**src/rtl/bnn_layer_seq.sv**
```systemverilog
// bnn_layer_seq: one binarised neural-network layer with N_OUT neurons that
// share a single XNOR-popcount datapath. Each neuron takes one clock cycle.
//
// Ports:
//   clk, rst_n      clock and asynchronous active-low reset
//   setup           shifts the parameter chain; also clears x and aborts evaluation
//   param_in/out    serial parameter chain (out = chain MSB, for daisy-chaining layers)
//   x_chunk/x_sel/x_we  input vector load, one CHUNK-bit slice per write
//   start           evaluation request (ignored while busy or in setup)
//   busy            evaluation in progress (N_OUT cycles)
//   done            one-cycle pulse when y has just been updated
//   y               registered neuron outputs
module bnn_layer_seq #(
  parameter int N_IN  = 8,
  parameter int N_OUT = 8,
  parameter int CHUNK = 4,
  parameter int THR_W = $clog2(N_IN+1),
  localparam int XSW  = ((N_IN/CHUNK) > 1) ? $clog2(N_IN/CHUNK) : 1
) (
  input  logic             clk,
  input  logic             rst_n,
  input  logic             setup,
  input  logic             param_in,
  output logic             param_out,
  input  logic [CHUNK-1:0] x_chunk,
  input  logic [XSW-1:0]   x_sel,
  input  logic             x_we,
  input  logic             start,
  output logic             busy,
  output logic             done,
  output logic [N_OUT-1:0] y
);

  localparam int F   = N_IN + THR_W;
  localparam int P   = N_OUT * F;
  localparam int NSL = N_IN / CHUNK;
  localparam int KW  = (N_OUT > 1) ? $clog2(N_OUT) : 1;

  typedef enum logic {S_IDLE, S_EVAL} state_t;

  state_t           r_state;
  logic [P-1:0]     r_chain;
  logic [N_IN-1:0]  r_x;
  logic [N_OUT-1:0] r_shadow;
  logic [N_OUT-1:0] r_y;
  logic [KW-1:0]    r_k;
  logic             r_busy;
  logic             r_done;

  // Per-neuron views of the chain: weights low, threshold above them.
  logic [N_IN-1:0]  w_wt [N_OUT];
  logic [THR_W-1:0] w_th [N_OUT];

  for (genvar j = 0; j < N_OUT; j++) begin : g_field
    assign w_wt[j] = r_chain[j*F +: N_IN];
    assign w_th[j] = r_chain[j*F+N_IN +: THR_W];
  end

  // Shared datapath for neuron r_k. Chain and x are stable during EVAL.
  logic [N_IN-1:0]  w_match;
  logic [31:0]      w_pop;
  logic             w_fire;
  logic [N_OUT-1:0] w_ynext;

  always_comb begin
    w_match = ~(r_x ^ w_wt[r_k]);
    w_pop   = '0;
    for (int b = 0; b < N_IN; b++) w_pop = w_pop + 32'(w_match[b]);
    w_fire  = (w_pop >= 32'(w_th[r_k]));
  end

  // Final neuron merges with the earlier results so y updates atomically.
  always_comb begin
    w_ynext      = r_shadow;
    w_ynext[r_k] = w_fire;
  end

  always_ff @(posedge clk or negedge rst_n) begin
    if (!rst_n) begin
      r_state  <= S_IDLE;
      r_chain  <= '0;
      r_x      <= '0;
      r_shadow <= '0;
      r_y      <= '0;
      r_k      <= '0;
      r_busy   <= 1'b0;
      r_done   <= 1'b0;
    end else if (setup) begin
      // Setup wins over everything: shift, clear x, drop any evaluation.
      r_chain  <= {r_chain[P-2:0], param_in};
      r_x      <= '0;
      r_state  <= S_IDLE;
      r_shadow <= '0;
      r_k      <= '0;
      r_busy   <= 1'b0;
      r_done   <= 1'b0;
    end else begin
      r_done <= 1'b0;
      // Writes land before the state decision, so a write that coincides
      // with start is seen by the evaluation.
      if (x_we && !r_busy && (int'(x_sel) < NSL))
        r_x[x_sel*CHUNK +: CHUNK] <= x_chunk;
      case (r_state)
        S_IDLE: begin
          if (start) begin
            r_state <= S_EVAL;
            r_k     <= '0;
            r_busy  <= 1'b1;
          end
        end
        S_EVAL: begin
          r_shadow[r_k] <= w_fire;
          if (r_k == KW'(N_OUT-1)) begin
            r_y     <= w_ynext;
            r_done  <= 1'b1;
            r_busy  <= 1'b0;
            r_k     <= '0;
            r_state <= S_IDLE;
          end else begin
            r_k <= r_k + 1'b1;
          end
        end
        default: r_state <= S_IDLE;
      endcase
    end
  end

  assign param_out = r_chain[P-1];
  assign busy      = r_busy;
  assign done      = r_done;
  assign y         = r_y;

endmodule

```
**config.mk**
```make
export PLATFORM = asap7
export DESIGN_NAME = bnn_layer_seq
export DESIGN_NICKNAME = d
export VERILOG_FILES = /design/src/rtl/bnn_layer_seq.sv
export SDC_FILE = /design/constraint.sdc
export NUM_CORES = 1
export LEC_CHECK = 0
export ABC_CLOCK_PERIOD_IN_PS = 830
export BUFFER_PORTS_ARGS = -buffer_cell BUFx2_ASAP7_75t_R
export CAP_MARGIN = 15
export CORE_MARGIN = 1.2
export CORE_UTILIZATION = 54
export CORNER = TC
export DETAILED_ROUTE_END_ITERATION = 16
export HOLD_SLACK_MARGIN = 6.0
export PLACE_DENSITY = 0.87
export SYNTH_ARGS = -nofsm -noshare
export SYNTH_HDL_FRONTEND = slang
export SYNTH_SLANG_ARGS = --single-unit
```
**constraint.sdc**
```tcl
# times in ps, capacitances in fF
create_clock -name clk -period 830 [get_ports clk]
set_input_delay 83 -clock clk [delete_from_list [all_inputs] [get_ports clk]]
set_output_delay 83 -clock clk [all_outputs]
set_load 0.5 [all_outputs]
```
==> flow_summary.yaml, run 1 <==
outcome:
  status: "finished, final reports clean"
global_route:
  grt.m4_usage: 0.0248
  grt_max_degree: 71
  grt_pass1_vias: 5948
  grt_pass1_wl_mm: 3.05
  overflow: 0
  grtUsagem2: 0.226
  top_usage_layer: "M2"
  m3_usage: 0.193
  track_usage: 0.0944
cells_and_area:
  fin_cells: 911
  stdcell_area_um2: 113
  drive_above_1_share: 0.351
  nets: 814
  antenna_cells: 0
  final_core_util: 0.633
  syn_to_final_growth_pct: 14.0
setup_path:
  r2r-end: "r_shadow[6]"
  crit_path_max_fanout: 13
  worstSetupEndpoint: "r_shadow[6]"
  reg2reg_slack_ps: 16
  worstSetupStartpointType: "register"
  critPathLaunch: "r_k[1]"
  cp-end-kind: "register"
  critPathRequiredTime_ps: 906
  r2r_start: "r_k[1]"
  reg2regPathDepth: 21
  arrival_ps: 890
  critPathKind: "reg2reg"
place:
  dp_hpwl_mm: 1.31
  postPlaceCellArea_um2: 107
  io_buffers: 21
  placedCellCount: 872
  pre_cts_ws_ps: -18.3
  gp_congestion: 0.560
route:
  wl_per_cell_um: 2.08
  detail-route-antenna-nets: 0
  dr.pass1.iters: 4
  num_vias: 6630
  vias_per_cell: 7.28
  drt-initial-drc-count: 249
  wirelength_mm: 1.90
  post-route-drc-count: 0
timing:
  hold_violations: 0
  finalSetupViolCount: 0
  layout_setup_ws_ps: 16.2
  holdWs_ps: 18.5
  skew_ps: 5.67
  max_freq_mhz: 1230
  maxSlewHeadroom: 0.306
  period_minus_slack_ps: 814
  tightest_slew_ps: 222
  fin_crit_sh: 0.981
  maxSlewViolCount: 0
cts:
  htree_num_levels: 4
  cts_tree: "done"
  clock_sinks: 125
  clk_pin_slew_ps: 16
  cts_max_path_buffers: 2
  ctsHoldBuffers: 0
  numCtsBuffers: 17
  clk-insertion-delay-late_ps: 85
  root_buffer: "BUFx4"
synth:
  yosysUniqueCellTypes: 38
  synthesis.area_um2: 99.2
  synth_area_leaders: "DFFASRHQNx1 48%, AND2x2 10%, AOI21x1 9.8%, NAND2x1 4.4%, OA211x2 3.5%"
  synthArstFlopShare: 1.00
  syn_area_per_cell_um2: 0.151
  ys.flop_type: "DFFASRHQNx1"
  synth_warnings: 1
  synthTopCellsByCount: "125 x DFFASRHQNx1, 116 x AND2x2, 83 x AOI21x1, 50 x NAND2x1, 43 x INVx1"
  synthCells: 658
  synth-seq-cells: 125
  yosys.area.top_type: "DFFASRHQNx1"
  synth_top_area_frac: 0.478
  synth-seq-area-share: 0.478
  synth.most_common_cell: "DFFASRHQNx1"
die:
  num_io_pins: 22
  fp-row-count: 49
  fp.dieH_um: 16.0
  dieArea_um2: 254
  die_w_um: 16.0
  fp.coreArea_um2: 179
  initial_utilization: 0.555
power:
  ir_drop_uv: 2490
  powerDensity_nw_per_um2: 4790
  p_leak_uw: 0.0905
job:
  drv_cap: 0
hold_path:
  holdCritPathClass: "in2reg"
  min-delay-start: "param_in"
==> sequential cells by signal, indices dropped and copies added, names as in the netlist <==
| name | flops |
|---|---|
| y | 8 |
| done | 1 |
| r_k | 3 |
| r_state | 1 |
| r_chain | 96 |
| busy | 1 |
| r_x | 8 |
| r_shadow | 7 |
==> area by class of cell <==
cell class	count	area, um2
Tap cell	98	2.86
Sequential cell	125	47.4
Clock inverter	10	1.14
Timing Repair Buffer	43	3.60
Multi-Input combinational cell	444	46.3
Fill cell	861	65.6
Tie cell	125	5.47
Clock buffer	22	4.23
Inverter	44	2.04
==> where the power goes <==
group	switching [uW]	leakage (uW)	internal, uW
registers	17.3	0.0243	174
clock network	80.6	0.00737	111
logic	79.4	0.0588	80.3
total	177	0.0905	364
==> what timing repair did <==
| item | 4_1_cts | 5_1_grt |
|---|---|---|
| setup buffers | 1 | 6 |
| setup endpoints to repair | 8 | 8 |
| gates cloned | 0 | 0 |
| pin swaps | 1 | 3 |
| endpoints found under the hold margin | 0 | 0 |
| gates resized for setup | 0 | 0 |
==> layer usage <==
| metal | wire length [um] | up-vias |
|---|---|---|
| M4 | 197 | 30 |
| M7 | 0 | - |
| M1 | - | 2390 |
| M5 | 23 | 0 |
| M3 | 981 | 438 |
| M2 | 696 | 3772 |
| M6 | 0 | 0 |
==> metrics by stage <==
| stage | power, uW | setup TNS [ps] |
|---|---|---|
| 5_1_grt | 555 | -23.4 |
| 4_1_cts | 535 | 0 |
| 3_3_place_gp | 340 | 0 |
| 2_1_floorplan | 324 | 0 |
| 3_5_place_dp | 343 | -134 |
| 6_report | 542 | 0 |
==> cell usage in the layout, fill, tap and decap left out, types with 4 or more instances in the layout <==
master,instances
BUFx2,20
OR2x2,6
XNOR2x2,10
TIEHIx1,125
BUFx10,19
AOI21x1,83
NAND2x1,50
NOR2x1,10
AND2x2,116
OR3x1,20
AND4x1,5
INVx4,5
DFFASRHQNx1,125
OA211x2,30
AO21x1,39
OA21x2,31
OA222x2,10
AND5x1,4
INVx1,42
BUFx3,22
==> worst min path at each step <==
stage,end,slack (ps),cells after the start
after floorplan,y[5],56,1
after global placement,y[5],58,1
after detailed placement,y[5],58,1
after CTS,r_chain[0],19,2
after global routing,r_chain[0],14,2
final,r_chain[0],18,2
==> critical path: stages (launching register included) <==
cell         delay (ps)
DFFASRHQNx1          71
BUFx6f               34
BUFx3                32
AND2x2               26
AO21x1               22
OA211x2              31
AO21x1               24
XNOR2x2              28
FAx1                 79
INVx1                20
FAx1                 74
INVx1                21
FAx1                 70
BUFx3                28
INVx1                23
NAND2x1              18
AO21x1               34
AND2x2               31
XNOR2x2              31
AOI211x1             17
OR3x2                48
OA211x2              37
==> cell families after synthesis <==
logic type / share of synthesized area
and+or+nand+nor: 0.202
AOI/OAI and AO/OA: 0.243
DFF: 0.478
buffers and inverters: 0.0545
xor gates and xnor gates: 0.0162
adders and majority gates: 0.00617
other: 0.000441
No activity file was read; power rests on OpenSTA's default activity.
==> run 2: changes to the inputs <==
--- a/config.mk
+++ b/config.mk
@@ -8,12 +8,14 @@
 export ABC_CLOCK_PERIOD_IN_PS = 830
 export BUFFER_PORTS_ARGS = -buffer_cell BUFx2_ASAP7_75t_R
 export CAP_MARGIN = 15
+export CELL_PAD_IN_SITES_DETAIL_PLACEMENT = 0
+export CELL_PAD_IN_SITES_GLOBAL_PLACEMENT = 2
 export CORE_MARGIN = 1.2
-export CORE_UTILIZATION = 54
+export CORE_UTILIZATION = 40
 export CORNER = TC
 export DETAILED_ROUTE_END_ITERATION = 16
 export HOLD_SLACK_MARGIN = 6.0
-export PLACE_DENSITY = 0.87
+export PLACE_DENSITY = 0.89
 export SYNTH_ARGS = -nofsm -noshare
 export SYNTH_HDL_FRONTEND = slang
 export SYNTH_SLANG_ARGS = --single-unit
==> run 2 against run 1 <==
  * Sequential cell count is the same
  * Critical path type unchanged
  * Highest routed layer unchanged
  * Clock skew is 0.51 ps lower
  * Critical path depth unchanged
  * Hold slack worse by 0.71 ps
  * Count of clock-buffer cells in the layout shrank 1
  * Via count decreased by 2.1%
==> flow_summary.yaml, run 2 (synthesis results as in run 1) <==
outcome:
  status: "finished, final reports clean"
hold_path:
  min_path_cells: 2
  holdCritPathClass: "in2reg"
setup_path:
  critPathRequiredTime_ps: 906
  worstSetupStartpointType: "register"
  reg2regPathDepth: 21
  arrival_ps: 876
  cp-end-kind: "register"
  critPathKind: "reg2reg"
  crit_path_max_fanout: 20
cts:
  clk_pin_slew_ps: 16
  clock_sinks: 125
  cts_max_path_buffers: 2
  htree_num_levels: 4
  numCtsBuffers: 17
  clk-insertion-delay-late_ps: 85
  root_buffer: "BUFx4"
  cts_tree: "done"
  post_cts_resized: 0
place:
  dp_hpwl_mm: 1.40
  io_buffers: 21
  gp_congestion: 0.591
  postPlaceCellArea_um2: 108
timing:
  finalSetupViolCount: 0
  rsz0062_at_grt: "no"
  fin_crit_sh: 0.964
  setup-tns-final_ps: 0
  skew_ps: 5.16
  hold_violations: 0
  holdWs_ps: 17.7
  max_freq_mhz: 1250
  maxSlewViolCount: 0
  maxSlewHeadroom: 0.0809
  period_minus_slack_ps: 800
  tightest_slew_ps: 294
cells_and_area:
  regMostFlops: "r_chain"
  antenna_cells: 0
  drive_above_1_share: 0.347
  stdcell_area_um2: 113
  fillers: 1190
  nets: 809
  syn_to_final_growth_pct: 13.6
  final_cell_mix: "125 x DFFASRHQNx1, 125 x TIEHIx1, 116 x AND2x2"
  largest_reg_flops: 96
die:
  initial_utilization: 0.411
  die_w_um: 18.1
  num_io_pins: 22
  fp.dieH_um: 18.1
  dieArea_um2: 329
  fp.coreArea_um2: 241
  fp-row-count: 57
route:
  drt-initial-drc-count: 152
  m3WireLength_mm: 1.01
  vias_per_cell: 7.04
  m2_length_um: 807
  wirelength_mm: 1.99
  detail-route-antenna-nets: 0
  post-route-drc-count: 0
  wl_m4_um: 132
  wl_per_cell_um: 2.15
  num_vias: 6489
  dr.pass1.iters: 4
power:
  powerDensity_nw_per_um2: 4690
  ir_drop_uv: 1830
  p_leak_uw: 0.0897
  total_power_uw: 528
job:
  drv_cap: 0
global_route:
  grt_pass1_wl_mm: 3.18
  grt_pass1_vias: 5921
  grt_max_degree: 126
  overflow: 0
  track_usage: 0.0763
[run 2: power breakdown]
part           total [uW]  switching, uW  internal (uW)
combinational         157           78.9           78.4
sequential            191           17.0            174
clock                 180           79.9           99.8
total                 528            176            352
[run 2: cell type report]
type | count | area (um2) | share of cell area
Tap cell | 114 | 3.32 | 0.0295
Timing Repair Buffer | 38 | 3.28 | 0.0291
Tie cell | 125 | 5.47 | 0.0485
Multi-Input combinational cell | 444 | 46.3 | 0.411
Clock buffer | 21 | 3.79 | 0.0336
Clock inverter | 11 | 1.05 | 0.00932
Inverter | 44 | 2.04 | 0.0181
Sequential cell | 125 | 47.4 | 0.421
[run 2: worst max-delay path, stage by stage, from the launching register on]
cell         delay, ps
DFFASRHQNx1         58
BUFx6f              30
BUFx6f              31
AND2x2              24
AO21x1              15
OA222x2             33
AO21x1              22
XNOR2x2             38
FAx1                84
INVx1               21
FAx1                76
INVx1               20
FAx1                68
BUFx3               26
INVx1               22
NAND2x1             18
AO21x1              34
AND2x2              31
XNOR2x2             31
AOI211x1            17
OR3x2               47
OA211x2             37
[run 2: what timing repair did]
item,4_1_cts,5_1_grt
setup buffers,2,0
setup endpoints to repair,7,0
hold buffers,0,0
[run 2: path summary, 6_finish.rpt]
| check | end | startpoint | slack (ps) |
|---|---|---|---|
| setup / recovery | r_shadow[6] | r_k[1] | 30 |
| hold / removal | r_chain[0] | param_in | 18 |
| min in group asynchronous | y[5] | rst_n | 20 |
| hold reg to reg | y[1] | y[1] | 58 |
| max in group asynchronous | r_chain[3] | rst_n | 706 |
| setup reg to reg | r_shadow[6] | r_k[1] | 30 |
[run 2: per-stage QoR]
| stage | cells | setup slack (ps) | utilization |
|---|---|---|---|
| after global routing | 922 | 1.20 | 0.468 |
| after floorplan | 782 | 9.40 | - |
| after global placement | 888 | 19.2 | 0.447 |
| after CTS | 922 | 40.1 | 0.468 |
| after detailed placement | 888 | -4.41 | 0.447 |
| final | 922 | 30.0 | 0.468 |
[run 2: routing by layer]
| metal | GRT usage | up-vias | share of wire |
|---|---|---|---|
| M7 | 0 | - | 0 |
| M6 | 0 | 0 | 0 |
| M5 | 0.0188 | 0 | 0.018 |
| M4 | 0.0188 | 31 | 0.066 |
| M3 | 0.152 | 316 | 0.51 |
| M2 | 0.183 | 3762 | 0.41 |
| M1 | - | 2380 | - |
==> run 3: changes to the inputs <==
--- a/config.mk
+++ b/config.mk
@@ -16,6 +16,7 @@
 export DETAILED_ROUTE_END_ITERATION = 16
 export HOLD_SLACK_MARGIN = 6.0
 export PLACE_DENSITY = 0.89
+export RECOVER_POWER = 25
 export SYNTH_ARGS = -nofsm -noshare
 export SYNTH_HDL_FRONTEND = slang
 export SYNTH_SLANG_ARGS = --single-unit
==> run 3 against run 2 <==
  * The flow now finishes with violations (capacitance limit, slew limit)
  * Combinational power is essentially flat
  * Final cell count is the same
  * Cell area is essentially flat
  * Hold slack is the same
  * Setup slack is the same
  * Sequential cell count is the same
  * Non-clock buffer count is the same
  * Clock skew is the same
  * Sequential share of layout area is essentially flat
==> flow_summary.yaml, run 3 (synthesis results as in run 1) <==
route:
  m3WireLength_mm: 1.01
  wirelength_mm: 1.99
  post-route-drc-count: 0
  num_vias: 6489
  m2_length_um: 807
  vias_per_cell: 7.04
  drt-initial-drc-count: 152
  wl_m4_um: 132
  dr.pass1.iters: 4
  wl_per_cell_um: 2.15
  detail-route-antenna-nets: 0
global_route:
  overflow: 0
  grt_pass1_vias: 5921
  track_usage: 0.0763
  grt_pass1_wl_mm: 3.18
  grt_max_degree: 126
hold_path:
  holdCritPathClass: "in2reg"
timing:
  maxSlewViolCount: 126
  period_minus_slack_ps: 800
  hold_violations: 0
  skew_ps: 5.16
  rsz0062_at_grt: "no"
  max_freq_mhz: 1250
  maxSlewHeadroom: -0.879
  holdWs_ps: 17.7
  fin_crit_sh: 0.964
  tightest_slew_ps: 601
  finalSetupViolCount: 0
setup_path:
  critPathRequiredTime_ps: 906
  cp-end-kind: "register"
  arrival_ps: 876
  cp_num_buf_inv: 6
  critPathMaxStageDelay_ps: 84
  cp_slowest_cell: "FAx1"
  critPathKind: "reg2reg"
  cp_cell_sequence: "BUFx6f > BUFx6f > AND2x2 > AO21x1 > OA222x2 > AO21x1 > XNOR2x2 > FAx1 > INVx1 > FAx1 > INVx1 > FAx1 > BUFx3 > INVx1 > NAND2x1 > AO21x1 > AND2x2 > XNOR2x2 > AOI211x1 > OR3x2 > OA211x2"
  crit_family: "adder cells"
  crit_path_max_fanout: 20
  worstSetupStartpointType: "register"
die:
  die_w_um: 18.1
  fp.dieH_um: 18.1
  fp.coreArea_um2: 241
  fp-row-count: 57
  dieArea_um2: 329
  initial_utilization: 0.411
  num_io_pins: 22
place:
  io_buffers: 21
  gp_congestion: 0.591
  dp_hpwl_mm: 1.40
  postPlaceCellArea_um2: 108
job:
  drv_cap: 1
cells_and_area:
  antenna_cells: 0
  stdcell_area_um2: 113
  largest_reg_flops: 96
  drive_above_1_share: 0.347
  nets: 809
  final_cell_mix: "125 x DFFASRHQNx1, 125 x TIEHIx1, 116 x AND2x2"
  syn_to_final_growth_pct: 13.5
  fillers: 1193
  regMostFlops: "r_chain"
cts:
  post_cts_resized: 0
  root_buffer: "BUFx4"
  cts_tree: "done"
  clk-insertion-delay-late_ps: 85
  cts_max_path_buffers: 2
  clock_sinks: 125
  htree_num_levels: 4
  clk_pin_slew_ps: 16
  numCtsBuffers: 17
power:
  p_leak_uw: 0.0896
  powerDensity_nw_per_um2: 4690
  total_power_uw: 528
  ir_drop_uv: 1830
outcome:
  status: "complete, but fails checks"
  violations: "capacitance limit, slew limit"
==> run 3: area by class of cell <==
type | count | area (um2) | share of cell area
timing repair buffer | 38 | 3.19 | 0.0284
inverter | 44 | 2.04 | 0.0181
multi-input combinational | 444 | 46.3 | 0.412
tie | 125 | 5.47 | 0.0486
clock buffer | 21 | 3.79 | 0.0337
sequential | 125 | 47.4 | 0.421
tap | 114 | 3.32 | 0.0295
clock inverter | 11 | 1.05 | 0.00932
==> run 3: layer usage <==
| layer | share of wire | vias up | GRT usage |
|---|---|---|---|
| M7 | 0 | - | 0 |
| M6 | 0 | 0 | 0 |
| M5 | 0.018 | 0 | 0.0188 |
| M4 | 0.066 | 31 | 0.0188 |
| M3 | 0.51 | 316 | 0.152 |
| M2 | 0.41 | 3762 | 0.183 |
| M1 | - | 2380 | - |
==> run 3: path summary, 6_finish.rpt <==
path	startpoint	endpoint	depth (start not counted)	slack (ps)
setup / recovery	r_k[1]	r_shadow[6]	21	30
setup reg to reg	r_k[1]	r_shadow[6]	21	30
min in group asynchronous	rst_n	y[5]	2	123
max in group asynchronous	rst_n	r_chain[3]	2	563
hold reg to reg	y[1]	y[1]	1	58
hold / removal	param_in	r_chain[0]	2	18
==> run 3: repair_timing <==
action	CTS	global route
setup buffers	2	0
endpoints found under the setup margin	7	0
hold buffers	0	0
==> run 3: metrics by stage <==
stage | instances | util | setup slack, ps | TNS (ps)
3_3_place_gp | 888 | 0.447 | 19.2 | 0
6_report | 922 | 0.467 | 30.0 | 0
4_1_cts | 922 | 0.468 | 40.1 | 0
3_5_place_dp | 888 | 0.447 | -4.41 | -17.9
5_1_grt | 922 | 0.467 | 1.20 | 0
2_1_floorplan | 782 | - | 9.40 | 0
==> run 3: power by group <==
group / total, uW / leakage, uW / switching [uW] / internal [uW]
Combinational: 157 / 0.0584 / 78.8 / 78.2
Clock: 180 / 0.00682 / 79.9 / 99.8
Sequential: 192 / 0.0243 / 17.0 / 174
Total: 528 / 0.0896 / 176 / 352
